==> config.mk <==
export PLATFORM = asap7
export DESIGN_NAME = spi_slave_rx_fifo
export DESIGN_NICKNAME = d
export VERILOG_FILES = /design/src/rtl/spi_pkg.sv /design/src/rtl/spi_rx_fifo.sv /design/src/rtl/spi_slave_rx_fifo.sv
export SDC_FILE = /design/constraint.sdc
export NUM_CORES = 1
export LEC_CHECK = 0
export BUFFER_PORTS_ARGS = -buffer_cell BUFx2_ASAP7_75t_R
export CAP_MARGIN = 0
export CORE_MARGIN = 1
export CORE_UTILIZATION = 30
export CORNER = BC
export DETAILED_ROUTE_END_ITERATION = 8
export GPL_TIMING_DRIVEN = 0
export PLACE_DENSITY = 0.48
export SLEW_MARGIN = 30
export SYNTH_ARGS = -nofsm -noshare
export SYNTH_HDL_FRONTEND = slang
export SYNTH_SLANG_ARGS = --single-unit
==> constraint.sdc <==
# times in ps, capacitances in fF
create_clock -name clk -period 640 [get_ports clk]
set_input_delay 128 -clock clk [delete_from_list [all_inputs] [get_ports clk]]
set_output_delay 128 -clock clk [all_outputs]
set_load 5 [all_outputs]
==> src/rtl/spi_pkg.sv <==
`default_nettype none
// +-----------------------------------------------------------------------+
// | Module      : spi_pkg                                                 |
// | Description : Shared SPI constants: mode encodings {CPOL,CPHA}, the   |
// |               default word width / FIFO depth, and a helper that      |
// |               selects the sampling edge for a given mode.             |
// | Revision    : 1.0 - initial release                                   |
// +-----------------------------------------------------------------------+
package spi_pkg;

  // Mode encodings as {CPOL, CPHA}
  localparam logic [1:0] MODE0 = 2'b00;
  localparam logic [1:0] MODE1 = 2'b01;
  localparam logic [1:0] MODE2 = 2'b10;
  localparam logic [1:0] MODE3 = 2'b11;

  localparam int DEF_WIDTH = 8;
  localparam int DEF_DEPTH = 16;

  // Modes 0 and 3 capture on the rising SCK edge, modes 1 and 2 on the falling edge.
  function automatic logic sample_on_rise(input logic [1:0] mode);
    return ~(mode[1] ^ mode[0]);
  endfunction

endpackage
`default_nettype wire

==> src/rtl/spi_rx_fifo.sv <==
`default_nettype none
// +-----------------------------------------------------------------------+
// | Module      : spi_rx_fifo                                             |
// | Description : Show-ahead synchronous FIFO with full/empty/count.      |
// |               Push is refused only when full and not popping in the   |
// |               same cycle; head reads back 0 while empty.              |
// | Revision    : 1.0 - initial release                                   |
// +-----------------------------------------------------------------------+
module spi_rx_fifo #(
  parameter int DW    = 8,
  parameter int DEPTH = 16
) (
  input  logic                     clk,
  input  logic                     rst_n,
  input  logic                     push,
  input  logic [DW-1:0]            push_data,
  input  logic                     pop,
  output logic [DW-1:0]            head_data,
  output logic                     full,
  output logic                     empty,
  output logic [$clog2(DEPTH):0]   count
);

  localparam int            AW       = $clog2(DEPTH);
  localparam logic [AW:0]   FULL_CNT = (AW+1)'(DEPTH);

  logic [DW-1:0] r_mem [DEPTH];
  logic [AW-1:0] r_wr_ptr;
  logic [AW-1:0] r_rd_ptr;
  logic [AW:0]   r_count;
  logic          w_pop;
  logic          w_push;

  assign full   = (r_count == FULL_CNT);
  assign empty  = (r_count == '0);
  assign count  = r_count;

  // A pop frees the slot a same-cycle push needs, so a full FIFO can still accept.
  assign w_pop  = pop & ~empty;
  assign w_push = push & (~full | w_pop);

  assign head_data = empty ? '0 : r_mem[r_rd_ptr];

  // Storage array; written at the tail, no reset needed since head is gated when empty.
  always_ff @(posedge clk) begin
    if (w_push) begin
      r_mem[r_wr_ptr] <= push_data;
    end
  end

  // Pointers wrap naturally at DEPTH (power of two); count tracks occupancy.
  always_ff @(posedge clk or negedge rst_n) begin
    if (!rst_n) begin
      r_wr_ptr <= '0;
      r_rd_ptr <= '0;
      r_count  <= '0;
    end else begin
      if (w_push) begin
        r_wr_ptr <= r_wr_ptr + 1'b1;
      end
      if (w_pop) begin
        r_rd_ptr <= r_rd_ptr + 1'b1;
      end
      case ({w_push, w_pop})
        2'b10:   r_count <= r_count + 1'b1;
        2'b01:   r_count <= r_count - 1'b1;
        default: r_count <= r_count;
      endcase
    end
  end

endmodule
`default_nettype wire

==> src/rtl/spi_slave_rx_fifo.sv <==
`default_nettype none
// +-----------------------------------------------------------------------+
// | Module      : spi_slave_rx_fifo                                       |
// | Description : Receive-only SPI slave. SCK/SSEL/MOSI are synchronised  |
// |               to clk, words are shifted MSB first and pushed into a   |
// |               show-ahead FIFO. Sticky OVERFLOW on dropped words,      |
// |               one-cycle FRAME_ERR on a truncated word.                |
// |               Optional: define SPI_RX_FRAME_TAG_EN to store a         |
// |               start-of-frame tag per entry, presented on SOF.         |
// | Revision    : 1.0 - initial release                                   |
// +-----------------------------------------------------------------------+
module spi_slave_rx_fifo
  import spi_pkg::*;
#(
  parameter int WIDTH = DEF_WIDTH,
  parameter int DEPTH = DEF_DEPTH,
  parameter int CPOL  = 0,
  parameter int CPHA  = 0
) (
  input  logic                     clk,
  input  logic                     reset,
  input  logic                     SCK,
  input  logic                     SSEL,
  input  logic                     MOSI,
  input  logic                     rd_en,
  output logic [WIDTH-1:0]         DATA,
  output logic                     VALID,
  output logic [$clog2(DEPTH):0]   COUNT,
  output logic                     OVERFLOW,
  input  logic                     ovf_clr,
  output logic                     FRAME_ERR,
  output logic                     SOF
);

  localparam int   CW          = $clog2(WIDTH);
  localparam logic SCK_IDLE    = (CPOL != 0);
  localparam logic SAMPLE_RISE = sample_on_rise({(CPOL != 0), (CPHA != 0)});
`ifdef SPI_RX_FRAME_TAG_EN
  localparam int   FW          = WIDTH + 1;
`else
  localparam int   FW          = WIDTH;
`endif

  logic [2:0]       r_sck_sync;
  logic [2:0]       r_ssel_sync;
  logic [1:0]       r_mosi_sync;
  logic [1:0]       r_flush;
  logic             r_armed;
  logic [CW-1:0]    r_bit_cnt;
  logic [WIDTH-2:0] r_shift;
  logic             r_frame_err;
  logic             r_ovf;

  logic             w_sck_rise;
  logic             w_sck_fall;
  logic             w_ssel_assert;
  logic             w_ssel_deassert;
  logic             w_ssel_idle;
  logic             w_ready;
  logic             w_sample;
  logic             w_last;
  logic             w_push;
  logic             w_drop;
  logic [FW-1:0]    w_push_data;
  logic [FW-1:0]    w_head;
  logic             w_full;
  logic             w_empty;

  // Synchronisers: shift the asynchronous pins in, oldest stage at the top bit.
  always_ff @(posedge clk or negedge reset) begin
    if (!reset) begin
      r_sck_sync  <= {3{SCK_IDLE}};
      r_ssel_sync <= 3'b111;
      r_mosi_sync <= 2'b00;
    end else begin
      r_sck_sync  <= {r_sck_sync[1:0], SCK};
      r_ssel_sync <= {r_ssel_sync[1:0], SSEL};
      r_mosi_sync <= {r_mosi_sync[0], MOSI};
    end
  end

  assign w_sck_rise      =  r_sck_sync[1]  & ~r_sck_sync[2];
  assign w_sck_fall      = ~r_sck_sync[1]  &  r_sck_sync[2];
  assign w_ssel_assert   = ~r_ssel_sync[1] &  r_ssel_sync[2];
  assign w_ssel_deassert =  r_ssel_sync[1] & ~r_ssel_sync[2];
  assign w_ssel_idle     =  r_ssel_sync[1];

  // Hold off edge detection until the synchronisers carry real pin values, so the
  // reset value of SSEL cannot look like an assertion edge after reset release.
  always_ff @(posedge clk or negedge reset) begin
    if (!reset) begin
      r_flush <= 2'd0;
    end else if (!w_ready) begin
      r_flush <= r_flush + 1'b1;
    end
  end

  assign w_ready  = &r_flush;
  assign w_sample = (SAMPLE_RISE ? w_sck_rise : w_sck_fall) & r_armed & ~w_ssel_idle;
  assign w_last   = (r_bit_cnt == CW'(WIDTH - 1));
  assign w_push   = w_sample & w_last;

  // Framer: arm on a genuine SSEL assertion edge, count/shift sample edges,
  // flag a truncated word when SSEL leaves with bits pending.
  always_ff @(posedge clk or negedge reset) begin
    if (!reset) begin
      r_armed     <= 1'b0;
      r_bit_cnt   <= '0;
      r_shift     <= '0;
      r_frame_err <= 1'b0;
    end else begin
      r_frame_err <= 1'b0;
      if (!w_ready) begin
        r_armed   <= 1'b0;
        r_bit_cnt <= '0;
      end else if (w_ssel_idle) begin
        r_armed     <= 1'b0;
        r_bit_cnt   <= '0;
        r_frame_err <= w_ssel_deassert & (r_bit_cnt != '0);
      end else begin
        if (w_ssel_assert) begin
          r_armed <= 1'b1;
        end
        if (w_sample) begin
          r_shift   <= {r_shift[WIDTH-3:0], r_mosi_sync[1]};
          r_bit_cnt <= w_last ? '0 : r_bit_cnt + 1'b1;
        end
      end
    end
  end

`ifdef SPI_RX_FRAME_TAG_EN
  logic r_first;

  // Start-of-frame tag: set by each SSEL assertion, consumed by the first completed word.
  always_ff @(posedge clk or negedge reset) begin
    if (!reset) begin
      r_first <= 1'b0;
    end else if (w_ready && w_ssel_assert) begin
      r_first <= 1'b1;
    end else if (w_push) begin
      r_first <= 1'b0;
    end
  end

  assign w_push_data = {r_first, r_shift, r_mosi_sync[1]};
  assign SOF         = w_head[WIDTH];
`else
  assign w_push_data = {r_shift, r_mosi_sync[1]};
  assign SOF         = 1'b0;
`endif

  spi_rx_fifo #(
    .DW    (FW),
    .DEPTH (DEPTH)
  ) u_fifo (
    .clk       (clk),
    .rst_n     (reset),
    .push      (w_push),
    .push_data (w_push_data),
    .pop       (rd_en),
    .head_data (w_head),
    .full      (w_full),
    .empty     (w_empty),
    .count     (COUNT)
  );

  // A word is lost only when full and no pop makes room in the same cycle.
  assign w_drop = w_push & w_full & ~(rd_en & ~w_empty);

  // Sticky overflow flag; a new drop wins over a simultaneous clear.
  always_ff @(posedge clk or negedge reset) begin
    if (!reset) begin
      r_ovf <= 1'b0;
    end else if (w_drop) begin
      r_ovf <= 1'b1;
    end else if (ovf_clr) begin
      r_ovf <= 1'b0;
    end
  end

  assign DATA      = w_head[WIDTH-1:0];
  assign VALID     = ~w_empty;
  assign OVERFLOW  = r_ovf;
  assign FRAME_ERR = r_frame_err;

endmodule
`default_nettype wire

==> results of run 1 <==
-- worst paths after layout --
kind | startpoint | end
max reg2reg | u_fifo.count[2] | u_fifo.count[3]
min reg2reg | r_mosi_sync[0] | r_mosi_sync[1]
min | r_mosi_sync[0] | r_mosi_sync[1]
max | u_fifo.r_rd_ptr[1] | DATA[3]
max in group asynchronous | reset | r_ssel_sync[2]
min in group asynchronous | reset | u_fifo.count[0]
-- stage by stage --
stage	util, %	total power [uW]	hold WS (ps)	setup slack, ps
2_1_floorplan	-	793.9	30.83	311.1
3_3_place_gp	32.39	901.4	31.23	278.4
3_5_place_dp	32.39	902.3	31.39	278.4
4_1_cts	33.89	1263	29.64	228.1
5_1_grt	33.89	1287	30.90	218.5
6_report	33.89	1252	29.52	230.5
-- Yosys cell counts --
master,number
XNOR2x2,10
DFFHQNx1,128
AND5x1,1
AO21x1,35
AND4x1,8
OR3x1,17
NAND2x1,35
OAI21x1,18
DFFASRHQNx1,36
INVx3,1
AOI211x1,1
XOR2x2,1
AOI21x1,138
OR4x1,3
AND2x2,174
NOR2x2,6
NOR2x1,8
BUFx6f,4
OR4x2,16
TIEHIx1,1
AO32x1,9
BUFx3,14
OR3x2,6
OR2x2,6
OR5x1,3
OA21x2,19
OA211x2,30
AND3x1,9
BUFx2,41
TIELOx1,1
AOI22x1,5
INVx1,60
FAx1,2
-- registers in the layout, summed over array words and instances, names as in the netlist, 2 cells and up --
| name | cells |
|---|---|
| r_bit_cnt | 3 |
| r_flush | 2 |
| r_mosi_sync | 2 |
| r_sck_sync | 3 |
| r_shift | 7 |
| r_ssel_sync | 3 |
| u_fifo.count | 5 |
| u_fifo.r_mem | 128 |
| u_fifo.r_rd_ptr | 4 |
| u_fifo.r_wr_ptr | 4 |
-- power groups by stage --
stage | clock network [uW] | logic (uW) | registers, uW
after floorplan | 0 | 373 | 421
after global placement | 0 | 478 | 423
after detailed placement | 0 | 479 | 423
after CTS | 372 | 480 | 411
after global routing | 382 | 494 | 411
final | 367 | 474 | 411
-- layout by cell type, fill, tap and decap left out, types with 10 or more instances in the layout --
cell type    Yosys  layout
AND2x2         174     174
AO21x1          35      35
AOI21x1        138     138
BUFx10           0      16
BUFx2           41      63
BUFx3           14      14
DFFASRHQNx1     36      36
DFFHQNx1       128     128
INVx1           60      60
NAND2x1         35      35
OA211x2         30      30
OA21x2          19      19
OAI21x1         18      18
OR3x1           17      17
OR4x2           16      16
TIEHIx1          1      36
XNOR2x2         10      10
-- per-layer routing --
metal | GRT usage [%] | wire (um) | vias to the layer above
M1 | - | - | 2945
M2 | 18.43 | 1307 | 4453
M3 | 14.22 | 1367 | 246
M4 | 1.931 | 138 | 26
M5 | 1.261 | 34 | 0
M6 | 0 | 0 | 0
M7 | 0 | 0 | -
-- logic make-up (layout without fill, tap and decap cells) --
family	Yosys count	in the layout	share of synthesized area, %
AO/OA/AOI/OAI	255	255	24.68
AND/OR/NAND/NOR	292	292	23.02
XOR/XNOR	11	11	1.520
flip-flops	164	164	43.90
other	2	37	0.07535
buffers and inverters	120	174	6.455
adder cells (fa/ha/maj)	2	2	0.3516
-- cell type report --
cell class                      instances  area [sq um]
Clock inverter                         11         1.473
Timing Repair Buffer                   22         1.604
Fill cell                            1796         251.9
Tie cell                               37         1.618
Sequential cell                       164         50.97
Clock buffer                           21         4.243
Inverter                               61         2.697
Buffer                                 59         4.797
Multi-Input combinational cell        560         57.55
Tap cell                              144         4.199
==> impl_metrics.tcl, run 1 <==
set metrics [dict create \
    p_per_area_nw_per_um2 9691 \
    vias 7670 \
    critPathMaxFanout 10 \
    drive_gt1_share_pct 40.86 \
    cts_tree "built" \
    grt_usage_pct 7.355 \
    die_w_um 21.67 \
    synth_area_leaders "DFFHQNx1 32%, AOI21x1 14%, AND2x2 13%, DFFASRHQNx1 12%, OA211x2 3.0%" \
    place_congestion 0.5884 \
    drt_pass1_iterations 4 \
    postCtsSetupBuffers 0 \
    outcome "completed" \
    clock_power_share_pct 29.3 \
    arrival_ps 282 \
    tns_ps 0 \
    r2r_slack_ps 331 \
    die_h_um 21.67 \
    synthCells 846 \
    nets 931 \
    crit_top_cell "BUFx2" \
    p_int_uw 767.9 \
    period_share_pct 63.99 \
    hold_viol 0 \
    p_sw_uw 483.6 \
    cts_htree_levels 4 \
    yosysWarnings 1 \
    grt_overflow 0 \
    worstPathCellList "INVx1 -> BUFx2 -> AND2x2 -> AOI22x1 -> OA21x2 -> AO32x1 -> BUFx2" \
    boundaryPins 24 \
    slowest_stage "DFFASRHQNx1" \
    ir_drop_mv 2.192 \
    cp_top_family "buffers and inverters" \
    core-area_sq_um 381.1 \
    num_antenna_cells 0 \
    cts_buffers 17 \
    yosysTopAreaCell "DFFHQNx1" \
    swShare_pct 38.64 \
    grt_max_degree 37 \
    hold_class "flop to flop" \
    cts_root_buf "BUFx4" \
    relSlewSlack_pct 57.14 \
    syn_area_per_cell_sq_um 0.1372 \
    pwr-share-seq_pct 32.8 \
    grt_setup_unrepaired "no" \
    r2r_cells 10 \
    area.growth.synth_to_final_pct 11.24 \
    grt_pass1_vias 6671 \
    start_kind "flop" \
    clock_path_buffers 2 \
    first_iter_violations 127 \
    hold_depth 1 \
    final_antenna_net_count 0 \
    p_leak_uw 0.08460 \
    yosysSeqAreaShare_pct 43.90 \
    numClockSinks 164 \
    end_kind "output pin" \
    grt_pass1_wl_mm 4.164 \
    fin_cells 1079 \
    die-area_sq_um 469.7 \
    ys_seq_elements 164 \
    wl_per_cell_um 2.638 \
    dpl_cell_area_sq_um 123.4 \
    cts_hold_buf 0 \
    cp.depth 7 \
    drc_errors 0 \
    dp_hpwl_mm 2.021 \
    fin_worst_skew_ps 4.884 \
    critPathBufInv 3 \
    place.detailed.instances 1047 \
    worstMarginPinSlew_ps 137.2 \
    p_comb_share_pct 37.9 \
    routed_wl_mm 2.846 \
    clkTransAtPathRegs_ps 14 \
    drv_slew 0 \
    critPathKind "flop to output pin" \
    insertion_delay_ps 65 \
    start_util_pct 30.47 \
    vias_per_cell 7.108 \
    finalWorstPathRequiredPeriod_ps 409.5 \
    cp_slowest_stage_delay_ps 48 \
    fp-row-count 72 \
    drv_cap 0 \
    max_freq_mhz 2442 \
    port_buffers 22 \
    postCtsResizedCells 0 \
    synthDominantCellAreaShare_pct 32.15 \
    synth_cell_type_count 33 \
    synth_area_sq_um 116.1 \
    final_area_sq_um 129.2 \
    setup_viol 0 \
    cp_data_required_time_ps 512 \
]
(Power assumes the default switching activity.)
==> inputs of run 2 (changes only) <==
Settings changed: PLACE_DENSITY 0.48 to 0.49.
Clock period 640 ps to 350 ps, I/O delays scaled along.
==> impl_metrics.tcl, run 2 (synthesized netlist as in run 1, its figures left out) <==
set metrics [dict create \
    core-area_sq_um 381.1 \
    worstPathCellList "BUFx3 -> BUFx3 -> BUFx4f -> NAND2x1 -> OA211x2 -> OA21x2 -> AO32x1 -> BUFx2" \
    critPathMaxFanout 10 \
    start_util_pct 30.47 \
    port_buffers 22 \
    min_to "r_sck_sync[0]" \
    drt_pass1_iterations 6 \
    critPathKind "flop to output pin" \
    drv_slew 0 \
    tns_ps 0 \
    vias_per_cell 6.969 \
    relSlewSlack_pct 59.30 \
    max_freq_mhz 2935 \
    cp_slowest_stage_delay_ps 40 \
    grt_pass1_wl_mm 4.110 \
    die-area_sq_um 469.7 \
    nets 935 \
    grt_max_degree 37 \
    start_kind "flop" \
    p_int_uw 1371 \
    fin_worst_skew_ps 4.885 \
    cts_tree "built" \
    p_per_area_nw_per_um2 17560 \
    boundaryPins 24 \
    cts_htree_levels 4 \
    wl_m2_mm 1.263 \
    ir_drop_mv 5.110 \
    fin_cells 1083 \
    place.detailed.instances 1047 \
    worstMarginPinSlew_ps 130.2 \
    slowest_stage "DFFASRHQNx1" \
    p_sw_uw 905.2 \
    wl_m4_um 118 \
    final_antenna_net_count 0 \
    r2r_cells 10 \
    clkTransAtPathRegs_ps 16 \
    wl_per_cell_um 2.575 \
    drive_gt1_share_pct 41.32 \
    cp_data_required_time_ps 280 \
    finalWorstPathRequiredPeriod_ps 340.7 \
    cts_root_buf "BUFx4" \
    grt_pass1_vias 6784 \
    insertion_delay_ps 65 \
    die_w_um 21.67 \
    grt_overflow 0 \
    outcome "completed" \
    num_antenna_cells 0 \
    setup_viol 0 \
    grt_usage_pct 7.227 \
    whs_ps 14.58 \
    clock_power_share_pct 28.5 \
    largest-register "u_fifo.r_mem" \
    first_iter_violations 145 \
    routed_wl_mm 2.789 \
    dp_hpwl_mm 1.991 \
    largest_reg_flops 128 \
    numClockSinks 164 \
    drv_cap 0 \
    swShare_pct 39.77 \
    layout_commonest_cell "AND2x2" \
    grt_setup_unrepaired "no" \
    power_uw 2276 \
    reg2reg_from "u_fifo.count[2]" \
    r2r_slack_ps 44 \
    layout_common_cells "174 x AND2x2, 138 x AOI21x1, 128 x DFFHQNx1, 62 x BUFx2, 58 x INVx1" \
    clock_path_buffers 2 \
    end_kind "output pin" \
    pwr-share-seq_pct 32.9 \
    hold_class "input port to flop" \
    vias 7547 \
    worstHoldStart "SCK" \
    p_comb_share_pct 38.6 \
    arrival_ps 271 \
    hold_viol 0 \
    cts_buffers 17 \
    period_share_pct 97.34 \
    drc_errors 0 \
    crit_top_cell "BUFx3" \
    fp-row-count 72 \
    top_layer "M5" \
    r2r_end "u_fifo.count[3]" \
    p_leak_uw 0.08470 \
    hold_depth 2 \
    place_congestion 0.6012 \
    wl_m3_mm 1.385 \
    area.growth.synth_to_final_pct 11.62 \
    die_h_um 21.67 \
]
[run 2: critical path, delay by kind of cell, from the launching register on]
kind,cells,cell delay [ps]
AO/OA/AOI/OAI,3,71
buffers and inverters,4,85
flip-flops,1,40
AND/OR/NAND/NOR,1,7
[run 2: worst max-delay path by stage]
stage / cells past startpoint / slack [ps] / startpoint / endpoint
after floorplan: 12 / 71 / r_ssel_sync[1] / u_fifo.count[3]
after global placement: 11 / 45 / rd_en / u_fifo.count[3]
after detailed placement: 11 / 46 / rd_en / u_fifo.count[3]
after CTS: 8 / 2 / u_fifo.r_rd_ptr[0] / DATA[3]
after global routing: 8 / 0.1 / u_fifo.r_rd_ptr[0] / DATA[4]
final: 8 / 9 / u_fifo.r_rd_ptr[0] / DATA[4]
[run 2: area by class of cell]
type                       count  area (sq um)
sequential                   164         50.97
fill                        1780         251.5
clock inverter                14         2.129
tap                          144         4.199
buffer                        59         4.884
inverter                      61         2.726
multi-input combinational    560         57.55
clock buffer                  18         3.601
tie                           37         1.618
timing repair buffer          26         1.910
[run 2: per-layer routing]
layer	GRT usage (%)	vias to the layer above
M2	17.52	4351
M4	1.833	25
M7	0	-
M3	14.74	218
M6	0	0
M5	0.9226	0
M1	-	2953
[run 2: power groups by stage]
stage / Combinational [uW] / Sequential, uW / Clock, uW
after floorplan: 681 / 771 / 0
after global placement: 874 / 774 / 0
after detailed placement: 873 / 774 / 0
after CTS: 876 / 752 / 658
after global routing: 914 / 751 / 679
final: 877 / 750 / 649
[run 2: metrics by stage]
stage	setup WS (ps)	instance area, sq um	util, %
3_3_place_gp	45.47	123.4	32.39
5_1_grt	0.1029	129.6	34.01
6_report	9.299	129.6	34.01
3_5_place_dp	45.91	123.4	32.39
2_1_floorplan	71.10	117.6	-
4_1_cts	2.340	129.2	33.91
[run 2: repair_timing]
item | in CTS | in global routing
setup buffers | 0 | 1
endpoints found under the hold margin | 0 | 3
hold buffers | 0 | 3
endpoints found under the setup margin | 5 | 8
resized for setup | 3 | 4
==> inputs of run 3 (changes only) <==
Settings changed: ABC_AREA from default to 1, CORE_UTILIZATION 30 to 57, PLACE_DENSITY 0.49 to 0.8.
==> impl_metrics.tcl, run 3 <==
set metrics [dict create \
    outcome "completed" \
    pwr-share-seq_pct 30.6 \
    insertion_delay_ps 64 \
    crit_top_cell "BUFx2" \
    synth_comb_area_leader "simple AND/OR/NAND/NOR gates" \
    p_int_uw 1390 \
    ys_seq_elements 164 \
    yosysTopAreaCell "DFFHQNx1" \
    cp_slowest_stage_delay_ps 41 \
    routed_wl_mm 2.590 \
    die_h_um 17.48 \
    synth_area_leaders "DFFHQNx1 27%, NAND2x1 14%, NAND3x1 11%, DFFASRHQNx1 10%, NOR2x1 7.7%" \
    synth_fa_ha_area_share_pct 0.2990 \
    max_freq_mhz 2945 \
    clkTransAtPathRegs_ps 13 \
    arrival_ps 270 \
    critPathMaxFanout 10 \
    die-area_sq_um 305.5 \
    hold_depth 1 \
    tns_ps 0 \
    synthSimpleGateAreaFrac_pct 34.88 \
    min_to "r_mosi_sync[0]" \
    period_share_pct 97.00 \
    synth_flop_cell "DFFHQNx1" \
    relSlewSlack_pct 62.08 \
    boundaryPins 24 \
    p_comb_share_pct 43.0 \
    synth_area_sq_um 136.6 \
    synth_cell_type_count 28 \
    grt_overflow 0 \
    drc_errors 0 \
    synth_compound_gate_area_share_pct 18.70 \
    cts_buffers 17 \
    hold_class "input port to flop" \
    layout_common_cells "220 x NAND2x1, 136 x INVx1, 128 x DFFHQNx1, 120 x NOR2x1, 91 x NAND3x1" \
    yosysMostFrequentCell "NAND2x1" \
    r2r_cells 13 \
    postCtsSetupBuffers 0 \
    p_per_area_nw_per_um2 16140 \
    fp-row-count 57 \
    grt_setup_unrepaired "no" \
    drt_pass1_iterations 4 \
    grt_max_degree 37 \
    area.growth.synth_to_final_pct 8.585 \
    worstMarginPinSlew_ps 121.3 \
    swShare_pct 41.94 \
    whs_ps 5.881 \
    drive_gt1_share_pct 17.68 \
    n_fill_cell 1277 \
    core-area_sq_um 237.7 \
    power_uw 2393 \
    p_leak_uw 0.08814 \
    start_kind "flop" \
    reg2reg_from "r_bit_cnt[1]" \
    yosysWarnings 1 \
    synth_commonest_cells "220 x NAND2x1, 136 x INVx1, 128 x DFFHQNx1, 120 x NOR2x1, 91 x NAND3x1" \
    place_congestion 0.5745 \
    wl_per_cell_um 2.043 \
    setup_viol 0 \
    grt_pass1_wl_mm 4.062 \
    clock_power_share_pct 26.4 \
    vias_per_cell 6.878 \
    yosysSeqAreaShare_pct 37.33 \
    largest-register "u_fifo.r_mem" \
    dp_hpwl_mm 1.885 \
    drv_cap 0 \
    fin_worst_skew_ps 4.727 \
    cts_hold_buf 0 \
    cp_top_family "buffers and inverters" \
    syn_area_per_cell_sq_um 0.1282 \
    ir_drop_mv 5.697 \
    drv_slew 0 \
    cts_tree "built" \
    num_antenna_cells 0 \
    end_kind "output pin" \
    async_flop_share_pct 21.95 \
    vias 8721 \
    regArea_sq_um 50.97 \
    synthCells 1065 \
    multi_input_area_sq_um 74.69 \
    worstHoldStart "MOSI" \
    synth_xor_area_share_pct 0.8221 \
    r2r_slack_ps 34 \
    die_w_um 17.48 \
    p_sw_uw 1004 \
    final_antenna_net_count 0 \
    finalWorstPathRequiredPeriod_ps 339.5 \
    critPathKind "flop to output pin" \
    worstPathCellList "BUFx2 -> INVx1 -> BUFx2 -> OAI21x1 -> AOI21x1 -> OAI21x1 -> AOI21x1 -> BUFx2" \
    critPathBufInv 4 \
    layout_commonest_cell "NAND2x1" \
    r2r_end "u_fifo.count[3]" \
    grt_pass1_vias 7834 \
    start_util_pct 57.45 \
    nets 1150 \
    grt_usage_pct 10.67 \
    cts_htree_levels 4 \
    cp_data_required_time_ps 280 \
    cts_root_buf "BUFx4" \
    clock_path_buffers 2 \
    first_iter_violations 115 \
    largest_reg_flops 128 \
    port_buffers 22 \
    numClockSinks 164 \
    synthDominantCellAreaShare_pct 27.33 \
    slowest_stage "BUFx2" \
    hold_viol 0 \
]
==> run 3: changes by cell type after synthesis, moves of 11 or more <==
cell and change:
NAND2x2 +11, NAND3x1 +91, AND2x2 -167, NAND2x1 +185, BUFx3 -11, OA21x2 +38
OAI21x1 +59, AOI21x1 -84, OA211x2 -29, INVx1 +76, OR3x1 -17, OR4x2 -16
NOR2x1 +112
==> run 3: worst register-to-register path: cells and delay by family (launching register included) <==
family	cells	stage delay, ps
simple gates	5	81
buf+inv	4	80
flops	1	55
fa+ha+maj	2	50
xor+xnor	1	25
compound gates	1	9
==> run 3: routing by layer <==
metal	global-route usage [%]	wire, um	up-vias
M1	-	-	3452
M2	27.42	1051	4825
M3	20.62	1250	410
M4	1.867	251	34
M5	2.226	36	0
M6	0	0	0
M7	0	0	-
==> run 3: area by class of cell <==
| type | count | area share, % |
|---|---|---|
| Inverter | 136 | 4.022 |
| Clock inverter | 11 | 0.7473 |
| Buffer | 61 | 3.314 |
| Tie cell | 37 | 1.091 |
| Tap cell | 114 | 2.242 |
| Timing Repair Buffer | 22 | 1.082 |
| Clock buffer | 21 | 2.753 |
| Sequential cell | 164 | 34.38 |
| Multi-Input combinational cell | 702 | 50.37 |
==> run 3: logic make-up after synthesis <==
group	Yosys count
compound gates	235
xor+xnor	7
fa+ha+maj	2
buf+inv	197
flops	164
other cells	2
simple gates	458
==> run 3: worst max-delay path by stage <==
stage                       startpoint  cells past startpoint              end
detailed placement               rd_en                     12  u_fifo.count[3]
CTS                 u_fifo.r_rd_ptr[2]                      7          DATA[0]
floorplan                 r_bit_cnt[1]                     13  u_fifo.count[3]
finish              u_fifo.r_rd_ptr[1]                      8          DATA[6]
global placement                 rd_en                     12  u_fifo.count[3]
global route        u_fifo.r_rd_ptr[1]                      8          DATA[6]
==> run 3: power by group through the flow <==
stage | Combinational, uW | Clock [uW] | Sequential, uW
3_3_place_gp | 1020 | 0 | 753
6_report | 1030 | 632 | 732
3_5_place_dp | 1020 | 0 | 754
5_1_grt | 1070 | 655 | 733
2_1_floorplan | 857 | 0 | 750
4_1_cts | 1030 | 635 | 733
==> run 3: repair_timing <==
| item | CTS | global route |
|---|---|---|
| hold endpoints to repair | 0 | 0 |
| gates resized for setup | 1 | 3 |
| gates cloned | 0 | 0 |
| endpoints found under the setup margin | 3 | 8 |
| pin swaps | 0 | 0 |
==> run 3: metrics by stage <==
stage	setup slack (ps)	instance area [sq um]	cells	utilization [%]
floorplan	55.69	138.1	1100	-
global placement	30.66	143.0	1236	60.17
detailed placement	28.03	143.0	1236	60.17
CTS	6.133	148.2	1268	62.36
global route	0.7013	148.3	1268	62.39
finish	10.48	148.3	1268	62.39
